==> src/rtl/updown_pkg.sv <==
// Shared constants and types for the up/down button controller and its downstream counter.
package updown_pkg;

    localparam int BITS              = 4;
    localparam int DB_CYCLES_DEF     = 8;
    localparam int REPEAT_CYCLES_DEF = 16;

    typedef enum logic [1:0] {
        ST_IDLE      = 2'd0,
        ST_ARMING    = 2'd1,
        ST_PRESSED   = 2'd2,
        ST_RELEASING = 2'd3
    } state_t;

    typedef enum logic {
        OWN_DOWN = 1'b0,
        OWN_UP   = 1'b1
    } owner_t;

endpackage

==> src/rtl/updown_ctrl_btn_debounce.sv <==
// Per-button front end: 2-flop synchronizer plus a stable-sample counter whose counting
// window is opened and closed by the controller FSM through en.
module btn_debounce
    import updown_pkg::*;
#(
    parameter int DB_CYCLES = DB_CYCLES_DEF
) (
    input  logic clk,
    input  logic reset,
    input  logic btn,
    input  logic en,
    output logic sync,
    output logic hit
);

    logic       sync_p0;
    logic       sync_p1;
    logic [7:0] cnt;

    always_ff @(posedge clk or negedge reset) begin
        if (!reset) begin
            sync_p0 <= 1'b0;
            sync_p1 <= 1'b0;
            cnt     <= 8'd0;
        end else begin
            sync_p0 <= btn;
            // stage boundary: sync_p1 is the first sample safe to use in the clk domain
            sync_p1 <= sync_p0;
            cnt     <= en ? cnt + 8'd1 : 8'd0;
        end
    end

    assign sync = sync_p1;
    // Fires on the sample that completes DB_CYCLES counted samples.
    assign hit  = en && (cnt == 8'(DB_CYCLES - 1));

endmodule

==> src/rtl/updown_ctrl.sv <==
// Up/down button controller: debounces two raw pushbuttons and drives sel/step for a
// downstream up/down counter. Define UPDOWN_AUTOREPEAT_EN to add held-button auto-repeat.
module updown_ctrl
    import updown_pkg::*;
#(
    parameter int DB_CYCLES     = DB_CYCLES_DEF,
    parameter int REPEAT_CYCLES = REPEAT_CYCLES_DEF
) (
    input  logic clk,
    input  logic reset,
    input  logic btn_up,
    input  logic btn_down,
    output logic sel,
    output logic step,
    output logic active
);

    if (DB_CYCLES < 2 || DB_CYCLES > 255 || REPEAT_CYCLES < 2 || REPEAT_CYCLES > 65535) begin : g_bad_cfg
        $error("updown_ctrl: DB_CYCLES or REPEAT_CYCLES out of range");
    end

    state_t state, state_nx;
    owner_t owner, owner_nx;
    logic   sel_nx;
    logic   step_nx;

    logic up_sync, dn_sync;
    logic up_hit, dn_hit;
    logic up_en, dn_en;
    logic own_sync, oth_sync, own_hit;
    logic cnt_en;
    logic rpt_fire;

    btn_debounce #(.DB_CYCLES(DB_CYCLES)) u_db_up (
        .clk   (clk),
        .reset (reset),
        .btn   (btn_up),
        .en    (up_en),
        .sync  (up_sync),
        .hit   (up_hit)
    );

    btn_debounce #(.DB_CYCLES(DB_CYCLES)) u_db_down (
        .clk   (clk),
        .reset (reset),
        .btn   (btn_down),
        .en    (dn_en),
        .sync  (dn_sync),
        .hit   (dn_hit)
    );

    assign own_sync = (owner == OWN_UP) ? up_sync : dn_sync;
    assign oth_sync = (owner == OWN_UP) ? dn_sync : up_sync;
    assign own_hit  = (owner == OWN_UP) ? up_hit  : dn_hit;

    // Only the owner's counter runs: high samples while arming, low samples while releasing.
    // The first low sample in PRESSED already counts toward the release window.
    assign cnt_en = ((state == ST_ARMING) && own_sync && !oth_sync) ||
                    ((state == ST_PRESSED || state == ST_RELEASING) && !own_sync);
    assign up_en  = cnt_en && (owner == OWN_UP);
    assign dn_en  = cnt_en && (owner == OWN_DOWN);

`ifdef UPDOWN_AUTOREPEAT_EN
    logic [15:0] rpt_cnt, rpt_cnt_nx;

    always_comb begin
        rpt_cnt_nx = 16'd0;
        rpt_fire   = 1'b0;
        if (state == ST_PRESSED && own_sync) begin
            if (rpt_cnt == 16'(REPEAT_CYCLES - 1)) begin
                rpt_fire = 1'b1;
            end else begin
                rpt_cnt_nx = rpt_cnt + 16'd1;
            end
        end
    end

    always_ff @(posedge clk or negedge reset) begin
        if (!reset) begin
            rpt_cnt <= 16'd0;
        end else begin
            rpt_cnt <= rpt_cnt_nx;
        end
    end
`else
    assign rpt_fire = 1'b0;
`endif

    always_comb begin
        state_nx = state;
        owner_nx = owner;
        sel_nx   = sel;
        step_nx  = 1'b0;
        case (state)
            ST_IDLE: begin
                // Both buttons high is ambiguous, so only a lone press starts arming.
                if (up_sync ^ dn_sync) begin
                    state_nx = ST_ARMING;
                    owner_nx = up_sync ? OWN_UP : OWN_DOWN;
                end
            end
            ST_ARMING: begin
                if (!own_sync || oth_sync) begin
                    state_nx = ST_IDLE;
                end else if (own_hit) begin
                    state_nx = ST_PRESSED;
                    step_nx  = 1'b1;
                    sel_nx   = (owner == OWN_UP);
                end
            end
            ST_PRESSED: begin
                if (!own_sync) begin
                    state_nx = ST_RELEASING;
                end else if (rpt_fire) begin
                    step_nx = 1'b1;
                end
            end
            ST_RELEASING: begin
                if (own_sync) begin
                    state_nx = ST_PRESSED;
                end else if (own_hit) begin
                    state_nx = ST_IDLE;
                end
            end
            default: begin
                state_nx = ST_IDLE;
            end
        endcase
    end

    always_ff @(posedge clk or negedge reset) begin
        if (!reset) begin
            state <= ST_IDLE;
            owner <= OWN_UP;
            sel   <= 1'b1;
            step  <= 1'b0;
        end else begin
            state <= state_nx;
            owner <= owner_nx;
            sel   <= sel_nx;
            step  <= step_nx;
        end
    end

    assign active = (state == ST_PRESSED) || (state == ST_RELEASING);

endmodule

==> config.mk <==
export PLATFORM = ihp-sg13g2
export DESIGN_NAME = updown_ctrl
export DESIGN_NICKNAME = d
export VERILOG_FILES = /design/src/rtl/updown_pkg.sv /design/src/rtl/updown_ctrl_btn_debounce.sv /design/src/rtl/updown_ctrl.sv
export SDC_FILE = /design/constraint.sdc
export NUM_CORES = 1
export LEC_CHECK = 0
export BUFFER_PORTS_ARGS = -buffer_cell sg13g2_buf_4
export CAP_MARGIN = 20
export CORE_UTILIZATION = 53
export CTS_CLUSTER_SIZE = 7
export DETAILED_ROUTE_END_ITERATION = 16
export MAX_ROUTING_LAYER = Metal4
export PLACE_DENSITY = 0.76
export SLEW_MARGIN = 25
export SYNTH_ARGS = -nofsm -noshare
export SYNTH_HDL_FRONTEND = slang
export SYNTH_SLANG_ARGS = --single-unit
==> constraint.sdc <==
create_clock -name clk -period 1 [get_ports clk]
set_input_delay 0.15 -clock clk [delete_from_list [all_inputs] [get_ports clk]]
set_output_delay 0.15 -clock clk [all_outputs]
set_load 0.01 [all_outputs]
# After elaboration in Yosys (flattened, before gate mapping)
# Index checks and enable logic that the tools add are counted.
# totals
register_bits,25
in_bits,4
output_inout_bits,3
wordCells,56
# classes
add_sub_neg,2
eq_ne,9
muxes,16
bitwise_logic,3
reduce_logical,16
# ops
op,count
"8-bit by 1-bit adder with 8-bit output, second input constant",2
"8-bit by 3-bit == test with 1-bit output, second input constant",2
8-bit 2-to-1 mux,2
2-bit 2-to-1 mux,6
2-bit one-hot mux with 4 select lines,1
1-bit logical AND,7
1-bit 2-to-1 mux,7
"2-bit == test, second input constant",2
"2-bit != test, second input constant",2
4-bit AND reduction,1
1-bit logical OR,3
"3-bit by 2-bit != test with 1-bit output, second input constant",1
"3-bit != test, second input constant",1
3-bit AND reduction,1
"2-bit by 1-bit == test with 1-bit output, second input constant",1
1-bit logical NOT,2
2-bit logical NOT,1
1-bit inverter,2
2-bit AND reduction,1
1-bit XOR,1

# Longest topological paths before layout
# Gate-level depths: netlist (run 1).
# logic_depth
depth_word,10
ltp_mapped,6
ltp_nobuf,5

# Modules after synthesis
# From an unflattened synthesis (run 1), not the netlist that was laid out.
# unflattened
hier_cells,126
hier_area_um2,2260.7
# by_module_without_submodules
mod,instances,cells_per_inst,area_each_um2,seq_area_each_um2
btn_debounce,2,39,783.8,489.9
updown_ctrl,1,48,693.0,244.9

# Worst setup path after synthesis (run 1)
# No wires, ideal clock.
# synth_path
path_kind,register to register
start,reg state[1]
end,reg state[1]
setup_ps,123
arrival_ps,918
required_time_ps,877
slack_ps,-41
path_stages_with_launch,7
path_buffers,1
period_less_slack_ps,1041
path_cell_list,dfrbpq_1 -> buf_4 -> nand2b_1 -> o21ai_1 -> nand4_1 -> a21o_1 -> a21oi_1
# synth_via
elab_chain_len,9
elab_cells_between_ends,20
classes_between,eq/ne (7); mux (2); reduce/logical (11)
# synth_lines
item,line_no,text
"start, declared",updown_ctrl.sv:22,"state_t state, state_nx;"
"start signal, assigned",updown_ctrl.sv:138,state <= state_nx;
2-bit by 1-bit == test with 1-bit output or 2-bit == test (tied branches),"updown_ctrl.sv:58, updown_ctrl.sv:94, updown_ctrl.sv:59",
1-bit logical AND or 1-bit logical OR (tied branches),"updown_ctrl.sv:58, updown_ctrl.sv:59",
1-bit logical AND (on tied branches),"updown_ctrl.sv:58, updown_ctrl.sv:59",
1-bit logical OR,updown_ctrl.sv:58,assign cnt_en = ((state == ST_ARMING) && own_sync && !oth_sync) ||
1-bit logical AND (on tied branches),"updown_ctrl.sv:61, updown_ctrl.sv:60",
1-bit logical AND,updown_ctrl_btn_debounce.sv:35,assign hit = en && (cnt == 8'(DB_CYCLES - 1));
1-bit 2-to-1 mux,updown_ctrl.sv:54,assign own_hit = (owner == OWN_UP) ? up_hit : dn_hit;
3-bit by 2-bit != test with 1-bit output (no source line) or 3-bit != test (tied branches),--,
4-bit AND reduction (no source line),--,
# Several ways; a longest one is shown, not always the timed one.
# A chain may end at the register's enable or synchronous reset.

# Worst setup path after layout (run 1)
# layout_path
start,reg state[0]
end,reg sel
# layout_via
elab_chain_len,8
elab_cells_between_ends,14
classes_between,eq/ne (3); mux (1); reduce/logical (10)
# layout_lines
item,line_no,text
2-bit by 1-bit == test with 1-bit output or 2-bit == test (tied branches),"updown_ctrl.sv:58, updown_ctrl.sv:94, updown_ctrl.sv:59",
1-bit logical AND or 1-bit logical OR (tied branches),"updown_ctrl.sv:58, updown_ctrl.sv:59",
1-bit logical AND (on tied branches),"updown_ctrl.sv:58, updown_ctrl.sv:59",
1-bit logical OR,updown_ctrl.sv:58,
1-bit logical AND (on tied branches),"updown_ctrl.sv:61, updown_ctrl.sv:60",
1-bit logical AND,updown_ctrl_btn_debounce.sv:35,
1-bit 2-to-1 mux,updown_ctrl.sv:54,
3-bit AND reduction (no source line) *,--,
"end signal, assigned",updown_ctrl.sv:140,sel <= sel_nx;
"end, declared",updown_ctrl.sv:13,"output logic sel,"
# Every way passes the cells marked *; elsewhere a longest branch is shown, timed or not.

==> results.ini, run 1 <==
[floorplan]
rows = 16
core_area_mm2 = 0.003832
die_area_mm2 = 0.009777
ioPinCount = 7
n_tap_cell = 0
initial_core_util_pct = 56.44
die_w_um = 98.88
die_y_um = 98.88

[worst_setup_path]
cp_max_fo = 4
start_kind = register
critPathArrivalTime_ns = 1.10
crit_start = state[0]
rr_startpoint = state[0]
crit_required_ns = 1.09
rr_worst_depth = 6
r2r-end = sel
end_kind = register
crit_end = sel
reg2reg_slack_ns = -0.007
criticalPathCategory = reg2reg

[drt]
wl_per_cell_um = 18.31
firstDrtPassIters = 4
vias_per_cell = 5.759
num_vias = 933
wl_um = 2967
drcViolationCount = 0
ant_nets = 0
drt_iter0_drc = 56

[clock_network]
clock_latency_ns = 0.20
cts_buffers = 5
cts.sinks = 25
cts_tree = done
cts_buffer_depth = 2
htreeDepth = 2
cts_root_buf = buf_2
clk_pin_slew_worst_paths_ns = 0.07

[power]
max-vdd-ir-drop_v = 0.004607
combPwrFrac_pct = 6.3
seqPwrFrac_pct = 76.4
leakage_nw = 91.25
p_switching_uw = 280.7
p_per_area_mw_per_mm2 = 705.8
sw_frac_of_total_pct = 15.55
p_int_mw = 1.525
clkPwrFrac_pct = 17.4

[sta]
clock_skew_ns = 0.003062
setup_ws_ns = -0.007164
drv_slew = 0
drv_fanout = 0
timing.fmax_mhz = 992.9
min_period_ns = 1.007
tightestPinTransition_ns = 0.2281
max_slew_margin_pct = 90.90
min_period_over_period_pct = 100.7
rsz0062_at_grt = yes
timing.setup.tns_ns = -0.007164
hold_violations = 0
setup_violations = 1

[final_layout]
diodes = 0
n_fill_cell = 191
area_growth_pct = 18.29
nets = 165
finish.utilization_pct = 66.76
drive_above_1_share_pct = 19.14
final_cell_area_mm2 = 0.002558

[global_routing]
first_global_vias = 986
grt_pass1_wl_um = 5256
antenna_found_initial = 0
grt_use_total_pct = 6.841
overflow = 0
grt_max_degree = 9

[synth]
syn_inst = 122
synth.top_cell.area_share_pct = 56.63
synth.most_common_cell = dfrbpq_1
ys_ff_latch = 25
synth_warnings = 1
netlist_area_mm2 = 0.002163
syn_avg_cell_area_um2 = 17.73
synth_commonest_cells = dfrbpq_1 (25), nor2_1 (19), nand2_1 (8), xnor2_1 (8)
yosysUniqueCellTypes = 24
ys_seq_area_share_pct = 56.63
ys.flop_type = dfrbpq_1
yosysTopAreaCell = dfrbpq_1
ys_top_cells_by_area = dfrbpq_1 (57%), nor2_1 (6.4%), xnor2_1 (5.4%)
synth_nets = 126

[placement]
port_buffers = 6
gp_congestion = 0.5787
post-dp-hpwl_um = 2158
dpl_cell_area_mm2 = 0.002386
dp_slack_ns = -0.05137

[min_path]
hold_path.class = in2reg

[flow_run]
max_cap_viol_count = 0

[outcome]
status = complete, but fails checks
violations = setup timing

## state kept, by name, indices dropped and copies added, names as in the netlist
name,count
owner,1
sel,1
state,2
step,1
u_db_down.cnt,8
u_db_down.sync,1
u_db_down.sync_p0,1
u_db_up.cnt,8
u_db_up.sync,1
u_db_up.sync_p0,1
## cell type report
type / instances / area, um^2 / share of cell area, %
Timing Repair Buffer: 37 / 324.8 / 12.70
Inverter: 6 / 32.66 / 1.277
Multi-Input combinational cell: 86 / 899.9 / 35.18
Sequential cell: 25 / 1239 / 48.44
Clock buffer: 5 / 45.36 / 1.773
Clock inverter: 3 / 16.33 / 0.6383
## worst max-delay path, stage by stage (launching register included)
cell,delay (ns)
dfrbpq_2,0.22
nor2b_2,0.12
a21o_1,0.13
nand4_1,0.18
buf_1,0.12
nand3_1,0.05
nand3_1,0.07
## layout by cell type (no fill, tap or decap), types with 4 or more instances in the layout
cell	count
buf_2	7
dfrbpq_2	8
xor2_1	6
nand2b_1	5
inv_1	9
buf_4	6
dfrbpq_1	17
nor2_1	19
nand2_1	7
buf_1	28
o21ai_1	4
nand4_1	6
nor2b_2	4
nand3_1	4
xnor2_1	8
## layer usage
| layer | GRT usage, % | up-vias | wire, um |
|---|---|---|---|
| Metal2 | 12.11 | 415 | 1525 |
| Metal4 | 0.2053 | 0 | 95 |
| Metal1 | - | 503 | - |
| Metal5 | - | - | 0 |
| Metal3 | 7.857 | 15 | 1346 |
## what timing repair did
action / CTS / global route
setup buffers: 5 / 1
hold buffers: 0 / 1
gates resized for setup: 9 / 7
pin swaps: 6 / 3
hold endpoints to repair: 0 / 1
gates cloned: 0 / 0
setup endpoints to repair: 4 / 13
## kinds of logic after synthesis
logic type	after synthesis	share of synthesized area, %
AND/OR/NAND/NOR	59	23.91
flip-flops	25	56.63
XOR/XNOR	14	9.396
AO/OA/AOI/OAI	13	6.455
buffers and inverters	11	3.608
## power groups by stage
stage	Clock (mW)	Combinational, mW	Sequential, mW
6_report	0.313	0.113	1.38
4_1_cts	0.326	0.108	1.38
3_5_place_dp	0	0.101	1.40
3_3_place_gp	0	0.0985	1.40
2_1_floorplan	0	0.0613	1.40
5_1_grt	0.364	0.126	1.38
## worst min-delay path by stage
stage / from / depth (start not counted) / end / slack [ns]
after floorplan: btn_down / 0 / u_db_down.sync_p0 / 0.18
after global placement: u_db_down.sync_p0 / 0 / u_db_down.sync / 0.18
after detailed placement: u_db_down.sync_p0 / 0 / u_db_down.sync / 0.19
after CTS: btn_down / 1 / u_db_down.sync_p0 / 0.02
after global routing: btn_up / 1 / u_db_up.sync_p0 / 0.0001
final: btn_up / 1 / u_db_up.sync_p0 / 0.03
## per-stage QoR
step | hold WS [ns] | cells | total power, mW
floorplan | 0.1822 | 122 | 1.460
global placement | 0.1849 | 147 | 1.500
detailed placement | 0.1872 | 147 | 1.504
CTS | 0.01823 | 160 | 1.811
global route | 0.0001206 | 162 | 1.866
finish | 0.02906 | 162 | 1.806
(Power assumes the default switching activity.)
==> run 2, diff against run 1 <==
--- a/config.mk
+++ b/config.mk
@@ -7,11 +7,12 @@
 export LEC_CHECK = 0
 export BUFFER_PORTS_ARGS = -buffer_cell sg13g2_buf_4
 export CAP_MARGIN = 20
-export CORE_UTILIZATION = 53
+export CORE_UTILIZATION = 54
+export CTS_BUF_LIST = sg13g2_buf_8
 export CTS_CLUSTER_SIZE = 7
 export DETAILED_ROUTE_END_ITERATION = 16
 export MAX_ROUTING_LAYER = Metal4
-export PLACE_DENSITY = 0.76
+export PLACE_DENSITY = 0.78
 export SLEW_MARGIN = 25
 export SYNTH_ARGS = -nofsm -noshare
 export SYNTH_HDL_FRONTEND = slang
==> run 2 against run 1 <==
The run still ends with setup timing unresolved. Die area down 1.2%. Wire length up 16%. Core utilization rose by 2.6 points. Fmax decreased by 2.4%. Worst setup slack got worse by 0.024 ns. Clock power grew 96%. Design area is 3.1% higher. Worst hold slack better by 0.067 ns. Register-to-register slack lost 0.02 ns. Critical path depth unchanged. Final cell count up 0.62%. Largest cell class unchanged. Highest routed layer unchanged.
==> results.ini, run 2 (same netlist as run 1, synthesis figures left out) <==
[worst_setup_path]
rr_worst_depth = 6  ; unchanged
r2r-end = state[0]  ; was sel
crit_start = u_db_down.cnt[4]  ; was state[0]
crit_required_ns = 1.03  ; was 1.09 ns
critPathArrivalTime_ns = 1.06  ; was 1.10 ns
end_kind = register  ; unchanged
crit_end = state[0]  ; was sel
max_stage_delay_ns = 0.19  ; was 0.22 ns
cp_cell_sequence = nor4_2 -> nor2b_2 -> nand4_1 -> buf_2 -> a21o_1 -> and3_1  ; was nor2b_2 -> a21o_1 -> nand4_1 -> buf_1 -> nand3_1 -> nand3_1
rr_startpoint = u_db_down.cnt[4]  ; was state[0]
critPathSlowestCell = dfrbpq_2  ; unchanged
reg2reg_slack_ns = -0.03  ; was -0.007 ns
cp_max_fo = 3  ; was 4
start_kind = register  ; unchanged
criticalPathCategory = reg2reg  ; unchanged

[floorplan]
ioPinCount = 7  ; unchanged
rows = 16  ; unchanged
n_tap_cell = 0  ; unchanged
die_w_um = 98.29  ; was 98.88 um
core_area_mm2 = 0.003803  ; was 0.003832 mm^2
die_area_mm2 = 0.009660  ; was 0.009777 mm^2
die_y_um = 98.29  ; was 98.88 um
initial_core_util_pct = 56.87  ; was 56.44%

[clock_network]
cts.sinks = 25  ; unchanged
clock_latency_ns = 0.14  ; was 0.20 ns
htreeDepth = 2  ; unchanged
cts_tree = done  ; unchanged
cts_buffers = 5  ; unchanged
hold_buffers = 0  ; unchanged
cts_buffer_depth = 2  ; unchanged
clk_pin_slew_worst_paths_ns = 0.03  ; was 0.07 ns
cts_root_buf = buf_8  ; was buf_2

[flow_run]
max_cap_viol_count = 0  ; unchanged

[sta]
timing.fmax_mhz = 969.3  ; was 992.9 MHz
tightestPinTransition_ns = 0.2356  ; was 0.2281 ns
max_slew_margin_pct = 90.61  ; was 90.90%
rsz0062_at_grt = yes  ; unchanged
min_period_ns = 1.032  ; was 1.007 ns
timing.setup.tns_ns = -0.07090  ; was -0.007164 ns
drv_fanout = 0  ; unchanged
hold_violations = 0  ; unchanged
setup_violations = 4  ; was 1
min_period_over_period_pct = 103.2  ; was 100.7%
drv_slew = 0  ; unchanged
whs_ns = 0.09581  ; was 0.02906 ns
clock_skew_ns = 0.001836  ; was 0.003062 ns
setup_ws_ns = -0.03165  ; was -0.007164 ns

[min_path]
hold_path.class = in2reg  ; unchanged

[final_layout]
diodes = 0  ; unchanged
n_fill_cell = 175  ; was 191
area_growth_pct = 21.98  ; was 18.29%
drive_above_1_share_pct = 19.63  ; was 19.14%
reg_top3 = u_db_down.cnt x8, u_db_up.cnt x8, state x2  ; unchanged
most-common-layout-cells = buf_1 (28), nor2_1 (19), dfrbpq_1 (19)  ; was buf_1 (28), nor2_1 (19), dfrbpq_1 (17)
nets = 166  ; was 165
layout_commonest_cell = buf_1  ; unchanged

[global_routing]
grt_pass1_wl_um = 5889  ; was 5256 um
grt_max_degree = 9  ; unchanged
first_global_vias = 1015  ; was 986
overflow = 0  ; unchanged
antenna_found_initial = 0  ; unchanged
grt_use_total_pct = 8.027  ; was 6.841%

[drt]
dr.max_layer_used = Metal4  ; unchanged
wl_per_cell_um = 21.13  ; was 18.31 um
wl_um = 3444  ; was 2967 um
firstDrtPassIters = 4  ; unchanged
wl_metal3_um = 1442  ; was 1346 um
drt_iter0_drc = 128  ; was 56
num_vias = 996  ; was 933
ant_nets = 0  ; unchanged
vias_per_cell = 6.110  ; was 5.759
wl_metal4_um = 267  ; was 95 um
drcViolationCount = 0  ; unchanged
wl_metal2_um = 1734  ; was 1525 um

[placement]
dp_slack_ns = -0.06900  ; was -0.05137 ns
post-dp-hpwl_um = 2242  ; was 2158 um
port_buffers = 6  ; unchanged
gp_congestion = 0.5806  ; was 0.5787

[outcome]
status = complete, but fails checks  ; unchanged
violations = setup timing  ; unchanged

[power]
max-vdd-ir-drop_v = 0.004806  ; was 0.004607 V
p_per_area_mw_per_mm2 = 805.2  ; was 705.8 mW/mm^2
leakage_nw = 89.00  ; was 91.25 nW

run 2: timing repair:
action                                 CTS  global route
endpoints found under the hold margin    0             0
setup endpoints to repair               13            20
gates resized for setup                  9             8
setup buffers                            8             4
pin swaps                                8            10
run 2: final cells by class:
| class | count | area [um^2] | area share, % |
|---|---|---|---|
| flip-flops and latches | 25 | 1236 | 46.84 |
| clock buffers | 5 | 117.9 | 4.470 |
| repair buffers | 38 | 326.6 | 12.38 |
| clock inverters | 3 | 16.33 | 0.6190 |
| inverters | 6 | 32.66 | 1.238 |
| multi-input cells | 86 | 909.0 | 34.46 |
run 2: power breakdown:
group	switching (mW)	internal [mW]	total, mW
sequential	0.0191	1.38	1.40
clock	0.235	0.378	0.612
combinational	0.0658	0.0468	0.113
run 2: through the flow:
step | power [mW] | util [%] | cell area [um^2] | cells
after global placement | 1.499 | 62.31 | 2370 | 145
after floorplan | 1.460 | - | 2177 | 122
final | 2.124 | 69.37 | 2638 | 163
after global routing | 2.197 | 69.37 | 2638 | 163
after detailed placement | 1.503 | 62.31 | 2370 | 145
after CTS | 2.130 | 68.51 | 2605 | 161
run 2: how the worst min path moves through the flow:
| stage | startpoint | end | slack (ns) | cells after the start |
|---|---|---|---|---|
| CTS | btn_up | u_db_up.sync_p0 | 0.09 | 1 |
| floorplan | btn_down | u_db_down.sync_p0 | 0.18 | 0 |
| finish | btn_down | u_db_down.sync_p0 | 0.1 | 1 |
| global placement | u_db_down.sync_p0 | u_db_down.sync | 0.19 | 0 |
| detailed placement | u_db_down.sync_p0 | u_db_down.sync | 0.19 | 0 |
| global route | btn_down | u_db_down.sync_p0 | 0.08 | 1 |
run 2: routing by layer:
layer | global-route usage (%) | up-vias
Metal1 | - | 508
Metal2 | 14.94 | 446
Metal3 | 8.859 | 42
Metal4 | 0 | 0
Metal5 | - | -
run 2: critical path, delay by kind of cell, from the launching register on:
kind	cells	cell delay [ns]
simple gates	4	0.50
compound gates	1	0.13
buf+inv	1	0.12
flops	1	0.19
